## src/rtl/display_writer.sv

```systemverilog
// Byte-stream terminal writer into an 80x32 display RAM; writes land one cycle after acceptance.
// char_ready is low only while a screen or line clear runs. Optional macro: DISP_WR_BACKSPACE_EN.
module display_writer #(
  parameter int         COLS   = 80,
  parameter int         ROWS   = 32,
  parameter int         ADDR_W = 12,
  parameter logic [7:0] BLANK  = 8'h20
) (
  input  logic              clk,
  input  logic              resetn,
  input  logic [7:0]        char_in,
  input  logic              char_valid,
  output logic              char_ready,
  output logic              wr_en,
  output logic [ADDR_W-1:0] wr_addr,
  output logic [7:0]        wr_data,
  output logic [6:0]        cur_x,
  output logic [4:0]        cur_y,
  output logic              busy
);

  typedef enum logic [1:0] {S_IDLE, S_CLR_SCR, S_CLR_LINE} state_t;

  localparam logic [ADDR_W-1:0] SCR_LAST  = ADDR_W'(COLS * ROWS - 1);
  localparam logic [ADDR_W-1:0] LINE_LAST = ADDR_W'(COLS - 1);
  localparam logic [6:0]        X_LAST    = 7'(COLS - 1);
  localparam logic [4:0]        Y_LAST    = 5'(ROWS - 1);

  state_t            r_state, w_state_nxt;
  logic [6:0]        r_x, w_x_nxt;
  logic [4:0]        r_y, w_y_nxt;
  logic [ADDR_W-1:0] r_idx, w_idx_nxt;
  logic              r_wr_en, w_wr_en_nxt;
  logic [ADDR_W-1:0] r_wr_addr, w_wr_addr_nxt;
  logic [7:0]        r_wr_data, w_wr_data_nxt;
  logic              w_accept;
  logic              w_printable;
  logic              w_row_adv;
  logic [ADDR_W-1:0] w_cell;

  assign char_ready  = (r_state == S_IDLE);
  assign busy        = !char_ready;
  assign w_accept    = char_valid && char_ready;
  assign w_printable = (char_in >= 8'h20) && (char_in != 8'h7F);
  assign w_cell      = ADDR_W'(r_y) * ADDR_W'(COLS) + ADDR_W'(r_x);

  always_comb begin
    w_state_nxt   = r_state;
    w_x_nxt       = r_x;
    w_y_nxt       = r_y;
    w_idx_nxt     = r_idx;
    w_wr_en_nxt   = 1'b0;
    w_wr_addr_nxt = r_wr_addr;
    w_wr_data_nxt = r_wr_data;
    w_row_adv     = 1'b0;
    case (r_state)
      S_IDLE: begin
        if (w_accept) begin
          if (w_printable) begin
            w_wr_en_nxt   = 1'b1;
            w_wr_addr_nxt = w_cell;
            w_wr_data_nxt = char_in;
            if (r_x == X_LAST) begin
              w_x_nxt   = 7'd0;
              w_row_adv = 1'b1;
            end else begin
              w_x_nxt = r_x + 7'd1;
            end
          end else begin
            case (char_in)
              8'h0A: begin
                w_x_nxt   = 7'd0;
                w_row_adv = 1'b1;
              end
              8'h0D: w_x_nxt = 7'd0;
              8'h0C: begin
                w_state_nxt = S_CLR_SCR;
                w_idx_nxt   = '0;
                w_x_nxt     = 7'd0;
                w_y_nxt     = 5'd0;
              end
`ifdef DISP_WR_BACKSPACE_EN
              // Previous cell is always cell-1, including the wrap to the row above.
              8'h08: begin
                if (r_x != 7'd0 || r_y != 5'd0) begin
                  w_wr_en_nxt   = 1'b1;
                  w_wr_addr_nxt = w_cell - ADDR_W'(1);
                  w_wr_data_nxt = BLANK;
                  if (r_x != 7'd0) begin
                    w_x_nxt = r_x - 7'd1;
                  end else begin
                    w_x_nxt = X_LAST;
                    w_y_nxt = r_y - 5'd1;
                  end
                end
              end
`endif
              default: ;
            endcase
          end
          if (w_row_adv) begin
            if (r_y != Y_LAST) begin
              w_y_nxt = r_y + 5'd1;
            end else begin
              w_y_nxt     = 5'd0;
              w_state_nxt = S_CLR_LINE;
              w_idx_nxt   = '0;
            end
          end
        end
      end
      S_CLR_SCR, S_CLR_LINE: begin
        w_wr_en_nxt   = 1'b1;
        w_wr_addr_nxt = r_idx;
        w_wr_data_nxt = BLANK;
        if (r_idx == ((r_state == S_CLR_SCR) ? SCR_LAST : LINE_LAST)) begin
          w_state_nxt = S_IDLE;
        end else begin
          w_idx_nxt = r_idx + ADDR_W'(1);
        end
      end
      default: w_state_nxt = S_IDLE;
    endcase
  end

  always_ff @(posedge clk or negedge resetn) begin
    if (!resetn) begin
      r_state   <= S_IDLE;
      r_x       <= 7'd0;
      r_y       <= 5'd0;
      r_idx     <= '0;
      r_wr_en   <= 1'b0;
      r_wr_addr <= '0;
      r_wr_data <= 8'h00;
    end else begin
      r_state   <= w_state_nxt;
      r_x       <= w_x_nxt;
      r_y       <= w_y_nxt;
      r_idx     <= w_idx_nxt;
      r_wr_en   <= w_wr_en_nxt;
      r_wr_addr <= w_wr_addr_nxt;
      r_wr_data <= w_wr_data_nxt;
    end
  end

  assign wr_en   = r_wr_en;
  assign wr_addr = r_wr_addr;
  assign wr_data = r_wr_data;
  assign cur_x   = r_x;
  assign cur_y   = r_y;

endmodule

```

## config.mk

```make
export PLATFORM = ihp-sg13g2
export DESIGN_NAME = display_writer
export DESIGN_NICKNAME = d
export VERILOG_FILES = /design/src/rtl/display_writer.sv
export SDC_FILE = /design/constraint.sdc
export NUM_CORES = 1
export LEC_CHECK = 0
export BUFFER_PORTS_ARGS = -buffer_cell sg13g2_buf_1
export CAP_MARGIN = 20
export CORE_MARGIN = 17
export CORE_UTILIZATION = 40
export DETAILED_ROUTE_END_ITERATION = 12
export PLACE_DENSITY = 0.65
export SLEW_MARGIN = 5
export SYNTH_ARGS = -nofsm -noshare
export SYNTH_HDL_FRONTEND = slang
export SYNTH_SLANG_ARGS = --single-unit
```

## constraint.sdc

```tcl
create_clock -name clk -period 1.5 [get_ports clk]
set_input_delay 0.3 -clock clk [delete_from_list [all_inputs] [get_ports clk]]
set_output_delay 0.3 -clock clk [all_outputs]
set_load 0.1 [all_outputs]
```

## ihp-sg13g2_excerpts/config.mk

```make
# Some lines of ihp-sg13g2/config.mk
# The design's config.mk overrides what is set with ?=.
export DONT_USE_CELLS += \
sg13g2_lgcp_1 \
sg13g2_sighold \
sg13g2_slgcp_1 \
sg13g2_dfrbp_2
export IO_PLACER_V ?= Metal2
export IO_PLACER_H ?= Metal3
export CORE_MARGIN ?= 17.5
export PLACE_DENSITY ?= 0.65
export MIN_ROUTING_LAYER    ?= Metal2
export MAX_ROUTING_LAYER    ?= Metal5
```

## ihp-sg13g2_excerpts/tech.lef

```lef
# Some lines of ihp-sg13g2/lef/sg13g2_tech.lef
LAYER Metal1
  TYPE ROUTING ;
  DIRECTION HORIZONTAL ;
  PITCH 0.42 ;
  WIDTH 0.16 ;
END Metal1
LAYER Metal2
  TYPE ROUTING ;
  DIRECTION VERTICAL ;
  PITCH 0.48 ;
  WIDTH 0.20 ;
END Metal2
LAYER Metal3
  TYPE ROUTING ;
  DIRECTION HORIZONTAL ;
  PITCH 0.42 ;
  WIDTH 0.20 ;
END Metal3
LAYER Metal4
  TYPE ROUTING ;
  DIRECTION VERTICAL ;
  PITCH 0.48 ;
  WIDTH 0.20 ;
END Metal4
LAYER Metal5
  TYPE ROUTING ;
  DIRECTION HORIZONTAL ;
  PITCH 0.42 ;
  WIDTH 0.20 ;
END Metal5
# Some lines of ihp-sg13g2/lef/sg13g2_stdcell.lef
SITE CoreSite
  CLASS CORE ;
  SIZE 0.48 BY 3.78 ;
END CoreSite
```

## ihp-sg13g2_excerpts/setRC.tcl

```tcl
# Some lines of ihp-sg13g2/setRC.tcl
# kohm/um and pF/um, for estimates until the routed wires are extracted.
set_layer_rc -layer Metal2 -resistance 2.53519E-03 -capacitance 1.69121E-04
set_layer_rc -layer Metal3 -resistance 1.54329E-03 -capacitance 1.82832E-04
set_layer_rc -layer Metal4 -resistance 6.31424E-04 -capacitance 1.66454E-04
set_layer_rc -layer Metal5 -resistance 6.84051E-04 -capacitance 8.57431E-05
set_wire_rc -signal -resistance 2.07259E-03 -capacitance 1.73072E-04
set_wire_rc -clock -resistance 2.48603E-03 -capacitance 1.44812E-04
```

## ihp-sg13g2_excerpts/cells.lib

```liberty
/* Excerpt of the cell library that the flow read, with its values unchanged. Cells: for some kinds
   of gate, the type with the most total area after synthesis of run 1. It also covers part of the
   worst setup path after synthesis of run 1. Some of that path's arcs have their delay table, with
   only the index points near the path's slews and loads. Where several tables fit an arc's edges,
   the slowest sets its delay; tables that set no delay on this path are left out. Other cells,
   attributes and tables are omitted. */
/* ihp-sg13g2/lib/sg13g2_stdcell_typ_1p20V_25C.lib */
library (sg13g2_stdcell_typ_1p20V_25C) {
  delay_model : table_lookup;
  capacitive_load_unit (1,pf);
  leakage_power_unit : "1pW";
  time_unit : "1ns";
  voltage_unit : "1V";
  nom_temperature : 25;
  nom_voltage : 1.2;
  operating_conditions (sg13g2_stdcell_typ_1p20V_25C) {
    process : 1;
    temperature : 25;
    voltage : 1.2;
  }
  lu_table_template (TIMING_DELAY_7x7ds1) {
    variable_1 : input_net_transition;
    variable_2 : total_output_net_capacitance;
  }
  cell (sg13g2_a22oi_1) {
    area : 10.8486;
    pin (Y) {
      direction : "output";
      function : "!((A1*A2)+(B1*B2))";
      timing () {
        related_pin : "B1";
        timing_sense : negative_unate;
        timing_type : combinational;
        when : "(A1 * !A2)";
        cell_rise (TIMING_DELAY_7x7ds1) {
          index_1 ("0.0186, 0.0966, 0.174");
          index_2 ("0.001, 0.0234");
          values ( \
            "0.0570122, 0.189285", \
            "0.0875936, 0.225227", \
            "0.108453, 0.259634" \
          );
        }
      }
    }
    pin (A1) {
      direction : "input";
      capacitance : 0.00310361;
      rise_capacitance : 0.00308057;
      fall_capacitance : 0.00312665;
    }
    pin (A2) {
      direction : "input";
      capacitance : 0.00309569;
      rise_capacitance : 0.00314706;
      fall_capacitance : 0.00304433;
    }
    pin (B1) {
      direction : "input";
      capacitance : 0.00303787;
      rise_capacitance : 0.00317505;
      fall_capacitance : 0.0029007;
    }
    pin (B2) {
      direction : "input";
      capacitance : 0.00301539;
      rise_capacitance : 0.00307879;
      fall_capacitance : 0.002952;
    }
  }
  cell (sg13g2_buf_1) {
    area : 7.2576;
    pin (X) {
      direction : "output";
      function : "A";
      timing () {
        related_pin : "A";
        timing_sense : positive_unate;
        timing_type : combinational;
        cell_rise (TIMING_DELAY_7x7ds1) {
          index_1 ("0.0186, 0.0966");
          index_2 ("0.108, 0.18");
          values ( \
            "0.350969, 0.551218", \
            "0.385024, 0.585176" \
          );
        }
      }
    }
    pin (A) {
      direction : "input";
      capacitance : 0.00226339;
      rise_capacitance : 0.00229273;
      fall_capacitance : 0.00223405;
    }
  }
  cell (sg13g2_dfrbpq_1) {
    area : 48.9888;
    cell_leakage_power : 510.516;
    pin (Q) {
      direction : "output";
      function : "IQ";
    }
    pin (CLK) {
      direction : "input";
      capacitance : 0.00276968;
      rise_capacitance : 0.00296935;
      fall_capacitance : 0.00253673;
    }
    pin (D) {
      direction : "input";
      capacitance : 0.00141962;
      rise_capacitance : 0.00140953;
      fall_capacitance : 0.00142972;
    }
    pin (RESET_B) {
      direction : "input";
      capacitance : 0.00508666;
      rise_capacitance : 0.00509659;
      fall_capacitance : 0.00507838;
    }
    ff (IQ,IQN) {
      clear : "RESET_B'";
      clocked_on : "CLK";
      next_state : "D";
    }
  }
  cell (sg13g2_inv_1) {
    area : 5.4432;
    pin (Y) {
      direction : "output";
      function : "!(A)";
      timing () {
        related_pin : "A";
        timing_sense : negative_unate;
        timing_type : combinational;
        cell_fall (TIMING_DELAY_7x7ds1) {
          index_1 ("0.174, 0.3294, 0.6408, 1.263");
          index_2 ("0.0648, 0.108");
          values ( \
            "0.259858, 0.357974", \
            "0.33725, 0.447722", \
            "0.457674, 0.59548", \
            "0.633677, 0.820791" \
          );
        }
      }
    }
    pin (A) {
      direction : "input";
      capacitance : 0.00286745;
      rise_capacitance : 0.0029192;
      fall_capacitance : 0.00281571;
    }
  }
  cell (sg13g2_nand2_1) {
    area : 7.2576;
    pin (Y) {
      direction : "output";
      function : "!(A*B)";
      timing () {
        related_pin : "B";
        timing_sense : negative_unate;
        timing_type : combinational;
        cell_rise (TIMING_DELAY_7x7ds1) {
          index_1 ("0.174, 0.3294, 0.6408");
          index_2 ("0.001, 0.0234");
          values ( \
            "0.0659379, 0.1681", \
            "0.0840519, 0.222351", \
            "0.106256, 0.301444" \
          );
        }
      }
    }
    pin (A) {
      direction : "input";
      capacitance : 0.00288593;
      rise_capacitance : 0.00292764;
      fall_capacitance : 0.00284422;
    }
    pin (B) {
      direction : "input";
      capacitance : 0.00297812;
      rise_capacitance : 0.00309603;
      fall_capacitance : 0.0028602;
    }
  }
  cell (sg13g2_nor2_1) {
    area : 7.2576;
    cell_leakage_power : 82.9235;
    pin (Y) {
      direction : "output";
      function : "!(A+B)";
      timing () {
        related_pin : "A";
        timing_sense : negative_unate;
        timing_type : combinational;
        cell_fall (TIMING_DELAY_7x7ds1) {
          index_1 ("0.0966, 0.174");
          index_2 ("0.001, 0.0234");
          values ( \
            "0.0514367, 0.123247", \
            "0.0665129, 0.158645" \
          );
        }
      }
    }
    pin (A) {
      direction : "input";
      capacitance : 0.00304068;
      rise_capacitance : 0.00301218;
      fall_capacitance : 0.00306918;
    }
    pin (B) {
      direction : "input";
      capacitance : 0.00291906;
      rise_capacitance : 0.00299277;
      fall_capacitance : 0.00284534;
    }
  }
  cell (sg13g2_o21ai_1) {
    area : 9.072;
    cell_leakage_power : 126.64;
    pin (Y) {
      direction : "output";
      function : "!((A1+A2)*B1)";
    }
    pin (A1) {
      direction : "input";
      capacitance : 0.00337155;
      rise_capacitance : 0.00346418;
      fall_capacitance : 0.00327892;
    }
    pin (A2) {
      direction : "input";
      capacitance : 0.0033406;
      rise_capacitance : 0.00352754;
      fall_capacitance : 0.00315366;
    }
    pin (B1) {
      direction : "input";
      capacitance : 0.00320963;
      rise_capacitance : 0.00329962;
      fall_capacitance : 0.00311964;
    }
  }
}
```

-- Word level (Yosys, flattened, before mapping)
Index checks and enable logic that the tools add are counted.
- flip-flop bits (word level): 47
- output and inout port bits: 35
- word-level logic and storage cells: 77
- magnitude comparators: 1
- reductions and logical operators: 14
- eq/ne operators: 14
- add/sub/neg operators: 4
- $mul: 1
- mux-type cells: 36
- operators with widths (cell ; count):
    $mux 12 ; 9
    $pmux 12 s2 ; 2
    $eq 8x4->1 const B ; 3
    $mux 7 ; 3
    $mux 5 ; 4
    $mux 8 ; 2
    $pmux 8 s2 ; 1
    $add 12x1->12 const B ; 1
    $add 12x7->12 ; 1
    $eq 12x12->1 ; 1
    $mux 2 ; 6
    $reduce_and 3->1 ; 3
    $ge 8x6->1 const B ; 1
    $mul 5x3->8 const B ; 1
    $ne 8x7->1 const B ; 1
    $add 7x1->7 const B ; 1
    $eq 7x7->1 const B ; 1
    $mux 1 ; 7
    $ne 2x1->1 const B ; 3
    $reduce_bool 2->1 ; 3
    $add 5x1->5 const B ; 1
    $ne 5x5->1 const B ; 1
    $ne 2x2->1 const B ; 2
    $pmux 2 s2 ; 1
    10 further kinds ; 11

-- Longest topological paths before layout
Gate-level depths: netlist of run 1.
- depth after elaboration: 8
- mapped depth: 10
- depth with buffers taken out: 7

-- Worst setup path after synthesis of run 1
OpenSTA, ideal clock, no wires.
- path type: register to register
- start: reg r_state[1]
- end: reg r_idx[6]
- buffers on the path: 3
- cell stages (with the launch flop): 11
- period minus slack after synthesis: 1.966 ns
- arrival time: 1.840 ns
- setup slack: -0.466 ns
- setup time: 0.127 ns
- required time: 1.373 ns
- cells stage by stage: dfrbpq_1 -> or2_1 -> buf_1 -> inv_1 -> nand2_1 -> nor2_1 -> a22oi_1 -> buf_4 -> o21ai_1 -> buf_4 -> nor3_2
- RTL lines (what ; RTL line ; text):
    from (decl) ; 29 ; state_t r_state, w_state_nxt;
    from (signal assigned) ; 136 ; r_state <= w_state_nxt;
    $logic_not 2->1 (*) ; 41 ; assign char_ready = (r_state == S_IDLE);
    net char_ready ; 13 ; output logic char_ready,
    $logic_and 1x1->1 ; 43 ; assign w_accept = char_valid && char_ready;
    $ne 2x1->1 (no source line) ; n/a ;
    $reduce_and 3->1 (no source line) ; n/a ;
    to (signal assigned) ; 139 ; r_idx <= w_idx_nxt;
    to (decl) ; 32 ; logic [ADDR_W-1:0] r_idx, w_idx_nxt;
Mark *: on every way through the listed nets, which the timed path passes. The rest lies on a longest branch.
A chain may end at the register's enable or synchronous reset.

-- Worst setup path in the final report of run 1
- start: reg r_x[3] (netlist: cur_x[3])
- end: reg r_idx[9]
- cells in the longest elaborated chain, start to end: 8
- ends and longest elaborated chain (what ; RTL line ; text):
    from (decl) ; 30 ; logic [6:0] r_x, w_x_nxt;
    from (signal assigned) ; 137 ; r_x <= w_x_nxt;
    $eq 7x7->1 ; 63 ; if (r_x == X_LAST) begin
    $mux 1 ; 63 ;
    $mux 1 ; 59 ; if (w_printable) begin
    $mux 1 ; 58 ; if (w_accept) begin
    $mux 1 ; 56 ; case (r_state)
    $mux 12 ; 101 ; if (w_row_adv) begin
    $mux 12 ; 58 ;
    $pmux 12 s2 ; 56 ;
Every way passes these cells. The select of a mux whose other input is x is not followed.

-- Cells and area after synthesis of run 1, for the excerpt's cell types
- cells by type (cell type ; count ; area (µm²)):
    dfrbpq_1 ; 47 ; 2302.5
    o21ai_1 ; 36 ; 326.6
    nor2_1 ; 35 ; 254.0
    a22oi_1 ; 11 ; 119.3
    nand2_1 ; 16 ; 116.1
    inv_1 ; 19 ; 103.4
    buf_1 ; 12 ; 87.1
    types not in the excerpt (27) ; 168 ; 1852.5
    total ; 344 ; 5161.6

-- Worst setup path after synthesis of run 1, arc by arc
OpenSTA, ideal clock, no wires.
- path type: register to register
- clock arrival at the launching flip-flop: 0.0000 ns
- arcs (cell type ; arc ; edge in and out ; slew at the input (ns) ; fanout ; output load (pF) ; cell delay (ns) ; arrival at the output (ns)):
    dfrbpq_1 ; CLK->Q ; rise->rise ; 0.0000 ; 6 ; 0.0221 ; 0.2088 ; 0.2088
    or2_1 ; A->X ; rise->rise ; 0.0983 ; 1 ; 0.0023 ; 0.0979 ; 0.3067
    buf_1 ; A->X ; rise->rise ; 0.0233 ; 5 ; 0.1119 ; 0.3639 ; 0.6706
    inv_1 ; A->Y ; rise->fall ; 0.4609 ; 2 ; 0.1029 ; 0.4956 ; 1.1662
    nand2_1 ; B->Y ; fall->rise ; 0.3902 ; 2 ; 0.0088 ; 0.1404 ; 1.3066
    nor2_1 ; A->Y ; rise->fall ; 0.1127 ; 1 ; 0.0029 ; 0.0610 ; 1.3676
    a22oi_1 ; B1->Y ; fall->rise ; 0.0381 ; 1 ; 0.0039 ; 0.0817 ; 1.4493
    buf_4 ; A->X ; rise->rise ; 0.0751 ; 10 ; 0.0302 ; 0.1252 ; 1.5745
    o21ai_1 ; A1->Y ; rise->fall ; 0.0487 ; 2 ; 0.0066 ; 0.0813 ; 1.6558
    buf_4 ; A->X ; fall->fall ; 0.0608 ; 10 ; 0.0330 ; 0.1050 ; 1.7608
    nor3_2 ; A->Y ; fall->rise ; 0.0408 ; 1 ; 0.0014 ; 0.0788 ; 1.8396
- arrival time: 1.8396 ns
- required time: 1.3734 ns
- setup slack: -0.4661 ns

==> results of run 1 <==
## worst max-delay path: cells and delay by family (launching register included)
kind | cells | cell delay (ps)
AOI/OAI and AO/OA | 2 | 350
buffers and inverters | 1 | 150
DFF | 1 | 260
and+or+nand+nor | 4 | 480
## logic make-up after synthesis
family                 Yosys count  share of synthesized area, %
multiplexers                     5                          1.76
flip-flops                      47                          44.6
XOR/XNOR                        15                          4.22
AND/OR/NAND/NOR                156                          27.7
buffers and inverters           39                          5.52
AO/OA/AOI/OAI                   82                          16.2
## report_power, final
part           internal (mW)  total [mW]  switching [mW]
Sequential              2.38        2.67           0.290
Combinational          0.566        2.47            1.91
Clock                  0.267       0.547           0.280
## sequential cells by signal (all words and copies together) (netlist names)
| register | flops |
|---|---|
| cur_x | 7 |
| wr_addr | 12 |
| r_idx | 12 |
| wr_data | 8 |
| cur_y | 5 |
| wr_en | 1 |
| r_state | 2 |
## stage by stage
stage | power [mW] | instances
final | 5.69 | 433
after global routing | 5.99 | 433
after CTS | 5.73 | 433
after detailed placement | 5.17 | 417
after global placement | 5.14 | 417
after floorplan | 4.63 | 344
## worst paths after layout
path,slack (ps),depth (start not counted),startpoint,to
max in group asynchronous,820,2,resetn,wr_data[0]$_DFFE_PN0P_
worst min-delay path,270,3,char_in[3],wr_data[3]$_DFFE_PN0P_
worst max register to register,150,7,cur_x[3]$_DFFE_PN0P_,r_idx[9]$_DFFE_PN0P_
worst min register to register,290,2,wr_data[6]$_DFFE_PN0P_,wr_data[6]$_DFFE_PN0P_
worst max-delay path,150,7,cur_x[3]$_DFFE_PN0P_,r_idx[9]$_DFFE_PN0P_
min in group asynchronous,560,2,resetn,r_idx[8]$_DFFE_PN0P_
## Yosys cell counts
| cell type | count | area (um2) |
|---|---|---|
| a21o_1 | 8 | 102 |
| a21oi_1 | 19 | 172 |
| a21oi_2 | 1 | 14.5 |
| a221oi_1 | 7 | 102 |
| a22oi_1 | 11 | 119 |
| and2_1 | 14 | 127 |
| and3_1 | 3 | 38.1 |
| and4_1 | 2 | 29.0 |
| buf_1 | 12 | 87.1 |
| buf_2 | 4 | 36.3 |
| buf_4 | 4 | 58.1 |
| dfrbpq_1 | 47 | 2300 |
| inv_1 | 19 | 103 |
| mux2_1 | 5 | 90.7 |
| nand2_1 | 16 | 116 |
| nand2_2 | 1 | 10.9 |
| nand2b_1 | 11 | 99.8 |
| nand3_1 | 20 | 181 |
| nand3b_1 | 5 | 63.5 |
| nand4_1 | 5 | 54.4 |
| nor2_1 | 35 | 254 |
| nor2_2 | 1 | 10.9 |
| nor2b_1 | 10 | 90.7 |
| nor3_1 | 15 | 136 |
| nor3_2 | 1 | 16.3 |
| nor4_1 | 5 | 54.4 |
| nor4_2 | 1 | 21.8 |
| o21ai_1 | 36 | 327 |
| or2_1 | 5 | 45.4 |
| or3_1 | 4 | 50.8 |
| or3_2 | 1 | 14.5 |
| or4_1 | 1 | 14.5 |
| xnor2_1 | 10 | 145 |
| xor2_1 | 5 | 72.6 |
## per-layer routing
metal / part of all wire, % / vias up
Metal1: - / 1414
Metal3: 49 / 48
Metal5: 0 / -
Metal2: 49 / 1220
Metal4: 2.3 / 0
## cell type report
class / instances / area (um2)
fill: 759 / 6520
clock buffer: 15 / 174
sequential: 47 / 2320
timing repair buffer: 93 / 713
clock inverter: 1 / 5.44
multi-input combinational: 258 / 2570
inverter: 19 / 109
==> results by group, run 1 <==
Final layout
  – Most frequent cells in the layout: buf_1, dfrbpq_1, o21ai_1
  – Final core occ: about 47%
  – Final Instance Area: about 0.0059 mm2
  – N_diodes: 0
  – Commonest non-fill, non-tap cell in the layout: buf_1
  – Nets: between 400 and 500
  – Share of cells above drive strength 1: 7.16%
  – Synth-to-Final Area Change: 14.2%

STA
  – Final setup fails: 0
  – Period minus WS final: 1350 ps
  – Final period utilization: between 90% and 100%
  – RSZ-0062 raised after global routing: false
  – Relative slew slack: between 80% and 90%
  – Fmax: about 740 MHz
  – PnR worst setup slack: between 100 and 150 ps
  – Max-fanout violation count: 0
  – Actual slew at the worst max-slew pin: 445 ps
  – Min Hold Slack: 270 ps
  – Clk_skew: about 5.2 ps
  – Hold Vio Cnt, Final: 0
  – Final setup TNS: 0 ps
  – Slew Viols, Final: 0

CTS
  – Root buffer cell: buf_4
  – Num CTS Buffers: 9
  – Postcts setup bufs: 0
  – Worst-Skew Late Latency: between 200 and 250 ps
  – CTS H-tree lvls: 3
  – CTS sink count: 47
  – Hold Buf Count CTS: 0
  – Reg clk slew, reported paths: approximately 50 ps
  – Cells resized by post-CTS repair: 0
  – CTS tree: done
  – Clock Tree Buf Depth: 2

Yosys
  – Avg Cell Area, Syn: roughly 15 um2
  – Syn Inst Count: 344
  – Post-synthesis instance area: approximately 0.0052 mm2
  – Register area share after synthesis: around 45%
  – Post-synth cell types: 34
  – Syn nets: 355
  – Post-synthesis register bit count: between 40 and 50
  – Syn. warnings: 1

Critical path
  – Crit start category: flip-flop
  – Critical Path Sink Type: flip-flop
  – Critical path required time: roughly 1600 ps
  – Slowest stage cell, crit path: dfrbpq_1
  – Crit path largest cell delay: around 260 ps
  – Crit-path max FO: 8
  – Critical path class: reg -> reg
  – WP data arrival: between 1000 and 1500 ps
  – Cell Chain, Critical Path: nand2b_1, nor4_2, and2_1, a22oi_1, o21ai_1, buf_8, nor2_1

Die
  – Die Ht: roughly 150 um
  – FP Rows: 29
  – Die Wd: 148 um
  – # IOs: 46
  – Tapcell Cnt: 0
  – Initial Utilization: between 40 and 50%
  – Core Region: between 0.01 and 0.015 mm2
  – Die ar.: 0.0218 mm2

GRT
  – Grt Metal3 use: a little under an eighth
  – Vias in the first global route: approximately 2800
  – Largest net degree at the start of global routing: 9
  – GRT busiest layer: Metal2
  – Antenna violations before repair: 0
  – Total GRT Usage: under 10%
  – Grt Metal4 use: 0.105%
  – Metal2 Resource Use GR: between 15 and 20%
  – Grt total ovfl: 0
  – First-pass GRT wire length: 17.5 mm

Drt
  – Metal3 wire len: about 5.2 mm
  – Via count: ~2700
  – WL per Instance: around 25 um
  – DR WL Metal4: roughly 240 um
  – Final ANT Viol Nets: 0
  – Metal2 WL: 5.17 mm
  – DRT Wirelength: 10.6 mm
  – Starting DRC count in detailed routing: ~190
  – Drt first pass iters: 4
  – DRC: 0
  – Via density per instance: ~6.2

Worst hold path
  – Hold crit path type: in -> reg

Place
  – DPL Wire Length: ~8.5 mm
  – Placed Area: about 0.0057 mm2
  – Buffers added on ports: 45
  – GPL Wtd Cong: around 0.52
  – Setup WS pre-CTS: around 44 ps

Run status
  – Status: complete, no violations

Run
  – Max-cap violations: 0

Power
  – Power Dens Cells: about 970 mW/mm2
  – Leak: ~430 nW
  – Worst ir drop on vdd: roughly 7 mV
Power figures use the tool's default switching activity.
==> inputs of run 2 (changes only) <==
--- a/config.mk
+++ b/config.mk
@@ -11,6 +11,7 @@
 export CORE_UTILIZATION = 40
 export DETAILED_ROUTE_END_ITERATION = 12
 export PLACE_DENSITY = 0.65
+export REMOVE_ABC_BUFFERS = 1
 export SLEW_MARGIN = 5
 export SYNTH_ARGS = -nofsm -noshare
 export SYNTH_HDL_FRONTEND = slang
==> results by group, run 2 (same netlist as run 1, synthesis figures left out) <==
Run status
  – Status: complete, no violations

Drt
  – Drt first pass iters: 4 (unchanged)
  – Starting DRC count in detailed routing: 168 (-10%)
  – Via count: 2663 (-0.71%)
  – DRT Wirelength: 10.5 mm (-1.4%)
  – Via density per instance: 6.19 (about the same)
  – Metal2 WL: 5.68 mm (+9.7%)
  – Uppermost layer routed: Metal4
  – Final ANT Viol Nets: 0 (unchanged)
  – DR WL Metal4: 171 um (-28%)
  – Metal3 wire len: 4.62 mm (-11%)
  – WL per Instance: 24.3 um (-0.75%)
  – DRC: 0 (unchanged)

STA
  – Period minus WS final: 1380 ps (+28.7 ps)
  – Final setup TNS: 0 ps (unchanged)
  – Actual slew at the worst max-slew pin: 431 ps (-14.3 ps)
  – Final setup fails: 0 (unchanged)
  – Slew Viols, Final: 0 (unchanged)
  – Max-fanout violation count: 0 (unchanged)
  – Final period utilization: 92.2% (+1.9 points)
  – RSZ-0062 raised after global routing: false
  – Hold Vio Cnt, Final: 0 (unchanged)
  – Fmax: 723 MHz (-2.1%)
  – Relative slew slack: 82.8% (+0.57 points)
  – Clk_skew: 5.73 ps (+0.484 ps)

Power
  – Int Power: 3.17 mW (-1.3%)
  – Switching power summed over all nets: 2.45 mW (-1.1%)
  – Flop pwr share: 46.8% (about the same)
  – Leak: 432 nW (+0.13%)
  – Sw frac: 43.6% (+0.050 points)
  – Worst ir drop on vdd: 8.63 mV (+20%)
  – Power Dens Cells: 961 mW/mm2 (-0.51%)
  – Total Power: 5.62 mW (-1.2%)
  – Comb pwr share: 44.6% (+1.1 points)
  – Clock share of power: 8.7% (-0.9 points)

Die
  – Die Ht: 148 um (unchanged)
  – Initial Utilization: 41.6% (unchanged)
  – Die ar.: 0.0218 mm2 (unchanged)
  – Tapcell Cnt: 0 (unchanged)
  – FP Rows: 29 (unchanged)
  – # IOs: 46 (unchanged)
  – Core Region: 0.0124 mm2 (unchanged)
  – Die Wd: 148 um (unchanged)

Critical path
  – Crit start category: flip-flop
  – Cell Chain, Critical Path: nand2_1, nor3_1, or3_1, a221oi_1, or3_1, a22oi_1
  – CP most frequent cell: or3_1
  – Slowest stage cell, crit path: dfrbpq_1
  – Critical Path Sink Type: flip-flop
  – Crit-path max FO: 8 (unchanged)
  – WP data arrival: 1480 ps (about the same)
  – Critical path class: reg -> reg
  – Critical path required time: 1600 ps (-20 ps)
  – Crit path largest cell delay: 290 ps (+30 ps)

GRT
  – Largest net degree at the start of global routing: 9 (unchanged)
  – Vias in the first global route: 2778 (-1.3%)
  – First-pass GRT wire length: 17.1 mm (-1.9%)
  – Total GRT Usage: 6.79% (-0.23 points)
  – Grt total ovfl: 0 (unchanged)
  – Antenna violations before repair: 0 (unchanged)

Final layout
  – Nets: 442 (+0.68%)
  – # fillers: 767 (+1.1%)
  – Most frequent cells in the layout: buf_1, dfrbpq_1, o21ai_1
  – Synth-to-Final Area Change: 13.4%
  – FF/Latch Area: 0.00230 mm2 (-0.63%)
  – Footprint of the multi-input gates: 0.00257 mm2 (unchanged)
  – Commonest non-fill, non-tap cell in the layout: buf_1
  – Share of cells above drive strength 1: 6.51% (-0.65 points)
  – N_diodes: 0 (unchanged)

CTS
  – Clock Tree Buf Depth: 2 (unchanged)
  – CTS tree: done
  – CTS sink count: 47 (unchanged)
  – Root buffer cell: buf_4
  – Num CTS Buffers: 9 (unchanged)
  – CTS H-tree lvls: 3 (unchanged)
  – Hold Buf Count CTS: 0 (unchanged)
  – Reg clk slew, reported paths: 50 ps (about the same)
  – Worst-Skew Late Latency: 230 ps (about the same)

Run
  – Max-cap violations: 0 (unchanged)

Place
  – Buffers added on ports: 45 (unchanged)
  – GPL Wtd Cong: 0.475 (-9.6%)
  – DPL Wire Length: 8.35 mm (-1.3%)

Worst hold path
  – Hold crit path type: in -> reg
==> run 2: worst paths after layout <==
path	to	depth (start not counted)	from	slack, ps
setup reg to reg	wr_addr[8]$_DFFE_PN0P_	6	cur_y[0]$_DFFE_PN0P_	120
min in group asynchronous	cur_x[1]$_DFFE_PN0P_	1	resetn	400
setup / recovery	wr_addr[8]$_DFFE_PN0P_	6	cur_y[0]$_DFFE_PN0P_	120
max in group asynchronous	r_idx[10]$_DFFE_PN0P_	3	resetn	720
hold / removal	wr_data[3]$_DFFE_PN0P_	3	char_in[3]	280
hold reg to reg	wr_addr[1]$_DFFE_PN0P_	2	wr_addr[1]$_DFFE_PN0P_	290
==> run 2: repair_timing <==
action | in CTS | in global routing
setup buffers | 0 | 2
setup endpoints to repair | 0 | 1
resized for setup | 0 | 1
==> run 2: cell type report <==
class / instances / share of cell area, %
clock buffer: 9 / 2.23
multi-input combinational: 258 / 44.0
sequential: 47 / 39.3
inverter: 19 / 1.77
timing repair buffer: 96 / 12.6
clock inverter: 1 / 0.0930
==> run 2: metal layers <==
layer	vias to the layer above	GRT usage (%)
Metal3	46	10.9
Metal1	1418	-
Metal4	0	0
Metal2	1199	17.0
Metal5	-	0
==> run 2: worst max-delay path, delay by kind of cell (launching register included) <==
| family | cells | cell delay (ps) |
|---|---|---|
| simple gates | 4 | 770 |
| flops | 1 | 290 |
| compound gates | 2 | 200 |
==> run 2: power groups by stage <==
stage / clock network (mW) / logic, mW / registers [mW]
after floorplan: 0 / 0.799 / 3.77
after global placement: 0 / 2.49 / 2.64
after detailed placement: 0 / 2.51 / 2.65
after CTS: 0.500 / 2.52 / 2.63
after global routing: 0.551 / 2.68 / 2.67
final: 0.487 / 2.50 / 2.63
==> run 2: metrics by stage <==
stage               instance area (um2)  std cells  hold WS, ps  setup WS, ps  utilization [%]
detailed placement                 5700        418          282          18.5             45.9
global placement                   5700        418          276          52.6             45.9
CTS                                5840        428          274           116             47.0
floorplan                          4980        324          291          -615                -
global route                       5850        430          276          20.6             47.1
finish                             5850        430          275           117             47.1
==> inputs of run 3 (changes only) <==
--- a/config.mk
+++ b/config.mk
@@ -8,9 +8,9 @@
 export BUFFER_PORTS_ARGS = -buffer_cell sg13g2_buf_1
 export CAP_MARGIN = 20
 export CORE_MARGIN = 17
-export CORE_UTILIZATION = 40
+export CORE_UTILIZATION = 50
 export DETAILED_ROUTE_END_ITERATION = 12
-export PLACE_DENSITY = 0.65
+export PLACE_DENSITY = 0.77
 export REMOVE_ABC_BUFFERS = 1
 export SLEW_MARGIN = 5
 export SYNTH_ARGS = -nofsm -noshare
==> constraint.sdc (replaced) <==
create_clock -name clk -period 1.7 [get_ports clk]
set_input_delay 0.34 -clock clk [delete_from_list [all_inputs] [get_ports clk]]
set_output_delay 0.34 -clock clk [all_outputs]
set_load 0.1 [all_outputs]
==> results by group, run 3 (same netlist as run 1, synthesis figures left out) <==
Die
  – FP Rows: 26 (-10%)
  – # IOs: 46 (unchanged)
  – Tapcell Cnt: 0 (unchanged)
  – Die Wd: 136 um (-8.1%)
  – Core Region: 0.00995 mm2 (-20%)
  – Die ar.: 0.0184 mm2 (-16%)
  – Die Ht: 136 um (-8.1%)
  – Initial Utilization: 51.9% (+10 points)

Power
  – Sw frac: 43.6% (about the same)
  – Total Power: 4.91 mW (-13%)
  – Leak: 282 nW (-35%)
  – Switching power summed over all nets: 2.14 mW (-13%)
  – Flop pwr share: 47.4% (+0.6 points)
  – Worst ir drop on vdd: 7.58 mV (-12%)
  – Comb pwr share: 44.0% (-0.6 points)
  – Int Power: 2.77 mW (-13%)
  – Power Dens Cells: 853 mW/mm2 (-11%)
  – Clock share of power: 8.7% (about the same)

STA
  – Relative slew slack: 82.3% (-0.47 points)
  – Hold Vio Cnt, Final: 0 (unchanged)
  – Slew Viols, Final: 0 (unchanged)
  – Final period utilization: between 90% and 100%
  – Min Hold Slack: 291 ps (+15.5 ps)
  – Actual slew at the worst max-slew pin: 443 ps (+11.7 ps)
  – Final setup fails: 0 (unchanged)
  – Period minus WS final: 1550 ps
  – RSZ-0062 raised after global routing: false
  – Fmax: roughly 650 MHz
  – Clk_skew: 3.25 ps (-2.48 ps)
  – Max-fanout violation count: 0 (unchanged)

Final layout
  – Share of cells above drive strength 1: 4.51% (-2.0 points)
  – # fillers: 575 (-25%)
  – Most frequent cells in the layout: buf_1, dfrbpq_1, o21ai_1
  – Nets: 433 (-2.0%)
  – Final Instance Area: 0.00576 mm2 (-1.6%)
  – Commonest non-fill, non-tap cell in the layout: buf_1
  – Fin cells: 421 (-2.1%)
  – Final core occ: 57.8% (+11 points)
  – N_diodes: 0 (unchanged)
  – Synth-to-Final Area Change: 11.5%

CTS
  – Worst-Skew Late Latency: 230 ps (about the same)
  – Root buffer cell: buf_4
  – Cells resized by post-CTS repair: 0 (unchanged)
  – CTS sink count: 47 (unchanged)
  – Clock Tree Buf Depth: 2 (unchanged)
  – Reg clk slew, reported paths: 50 ps (about the same)
  – Num CTS Buffers: 9 (unchanged)
  – CTS tree: done
  – CTS H-tree lvls: 3 (unchanged)
  – Hold Buf Count CTS: 0 (unchanged)
  – Postcts setup bufs: 0 (unchanged)

Drt
  – DRT Wirelength: 10.1 mm (-3.4%)
  – DRC: 0 (unchanged)
  – Final ANT Viol Nets: 0 (unchanged)
  – Via density per instance: 6.43 (+3.8%)
  – WL per Instance: 24.0 um (-1.3%)
  – Via count: 2706 (+1.6%)
  – Starting DRC count in detailed routing: 222 (+32%)
  – Drt first pass iters: 4 (unchanged)

Run status
  – Status: complete, no violations

GRT
  – Total GRT Usage: 7.84% (+1.0 points)
  – Grt total ovfl: 0 (unchanged)
  – First-pass GRT wire length: 16.3 mm (-4.8%)
  – Largest net degree at the start of global routing: 9 (unchanged)
  – Vias in the first global route: 2672 (-3.8%)
  – Antenna violations before repair: 0 (unchanged)

Critical path
  – Critical Path Sink Type: output pin
  – Critical path class: reg -> out
  – Worst r2r src: cur_x[1]$_DFFE_PN0P_
  – Crit start category: flip-flop
  – Critical path startpoint: cur_y[1]$_DFFE_PN0P_
  – WP data arrival: 1210 ps (-270 ps)
  – Crit-path max FO: 8 (unchanged)
  – Critical path required time: 1360 ps (-240 ps)

Place
  – Placed Area: 0.00562 mm2 (-1.4%)
  – DPL Wire Length: 8.14 mm (-2.5%)
  – GPL Wtd Cong: 0.519 (+9.4%)
  – Post-placement cell count: 411 (-1.7%)
  – Buffers added on ports: 45 (unchanged)

Worst hold path
  – Hold_sp: wr_data[3]$_DFFE_PN0P_
  – Hold crit path type: reg -> reg

Run
  – Max-cap violations: 0 (unchanged)
==> run 3: path summary, 6_finish.rpt <==
kind	endpoint	slack [ps]	depth (start not counted)
max	cur_y[1]	150	3
min	wr_data[3]$_DFFE_PN0P_	290	2
max reg2reg	r_idx[6]$_DFFE_PN0P_	190	7
min reg2reg	wr_data[3]$_DFFE_PN0P_	290	2
max in group asynchronous	r_idx[6]$_DFFE_PN0P_	850	3
min in group asynchronous	cur_x[6]$_DFFE_PN0P_	440	1
==> run 3: layout make-up <==
class	count	area (um2)	share of cell area [%]
clock buffers	9	131	2.27
clock inverters	1	5.44	0.0946
inverters	19	103	1.80
multi-input cells	258	2570	44.7
flip-flops and latches	47	2300	40.0
repair buffers	87	639	11.1
==> run 3: power groups by stage <==
stage | logic, mW | registers (mW) | clock network (mW)
floorplan | 0.705 | 3.33 | 0
global placement | 2.14 | 2.34 | 0
detailed placement | 2.17 | 2.35 | 0
CTS | 2.17 | 2.33 | 0.441
global route | 2.30 | 2.36 | 0.484
finish | 2.16 | 2.33 | 0.426
==> run 3: critical path, stage by stage (launching register included) <==
cell and delay (ps):
dfrbpq_1 260, buf_1 160, buf_1 180, buf_1 380
==> run 3: layer usage <==
metal   vias to the layer above  wire (um)  GRT usage, %
Metal3                       82       4270          11.6
Metal1                     1396          -             -
Metal2                     1228       5310          20.7
Metal5                        -          0             0
Metal4                        0        542         0.230
==> run 3: per-stage QoR <==
| stage | TNS (ps) | setup slack, ps |
|---|---|---|
| after detailed placement | 0 | 111 |
| after floorplan | -6280 | -415 |
| after CTS | 0 | 115 |
| after global routing | 0 | 26.4 |
| final | 0 | 150 |
| after global placement | 0 | 181 |
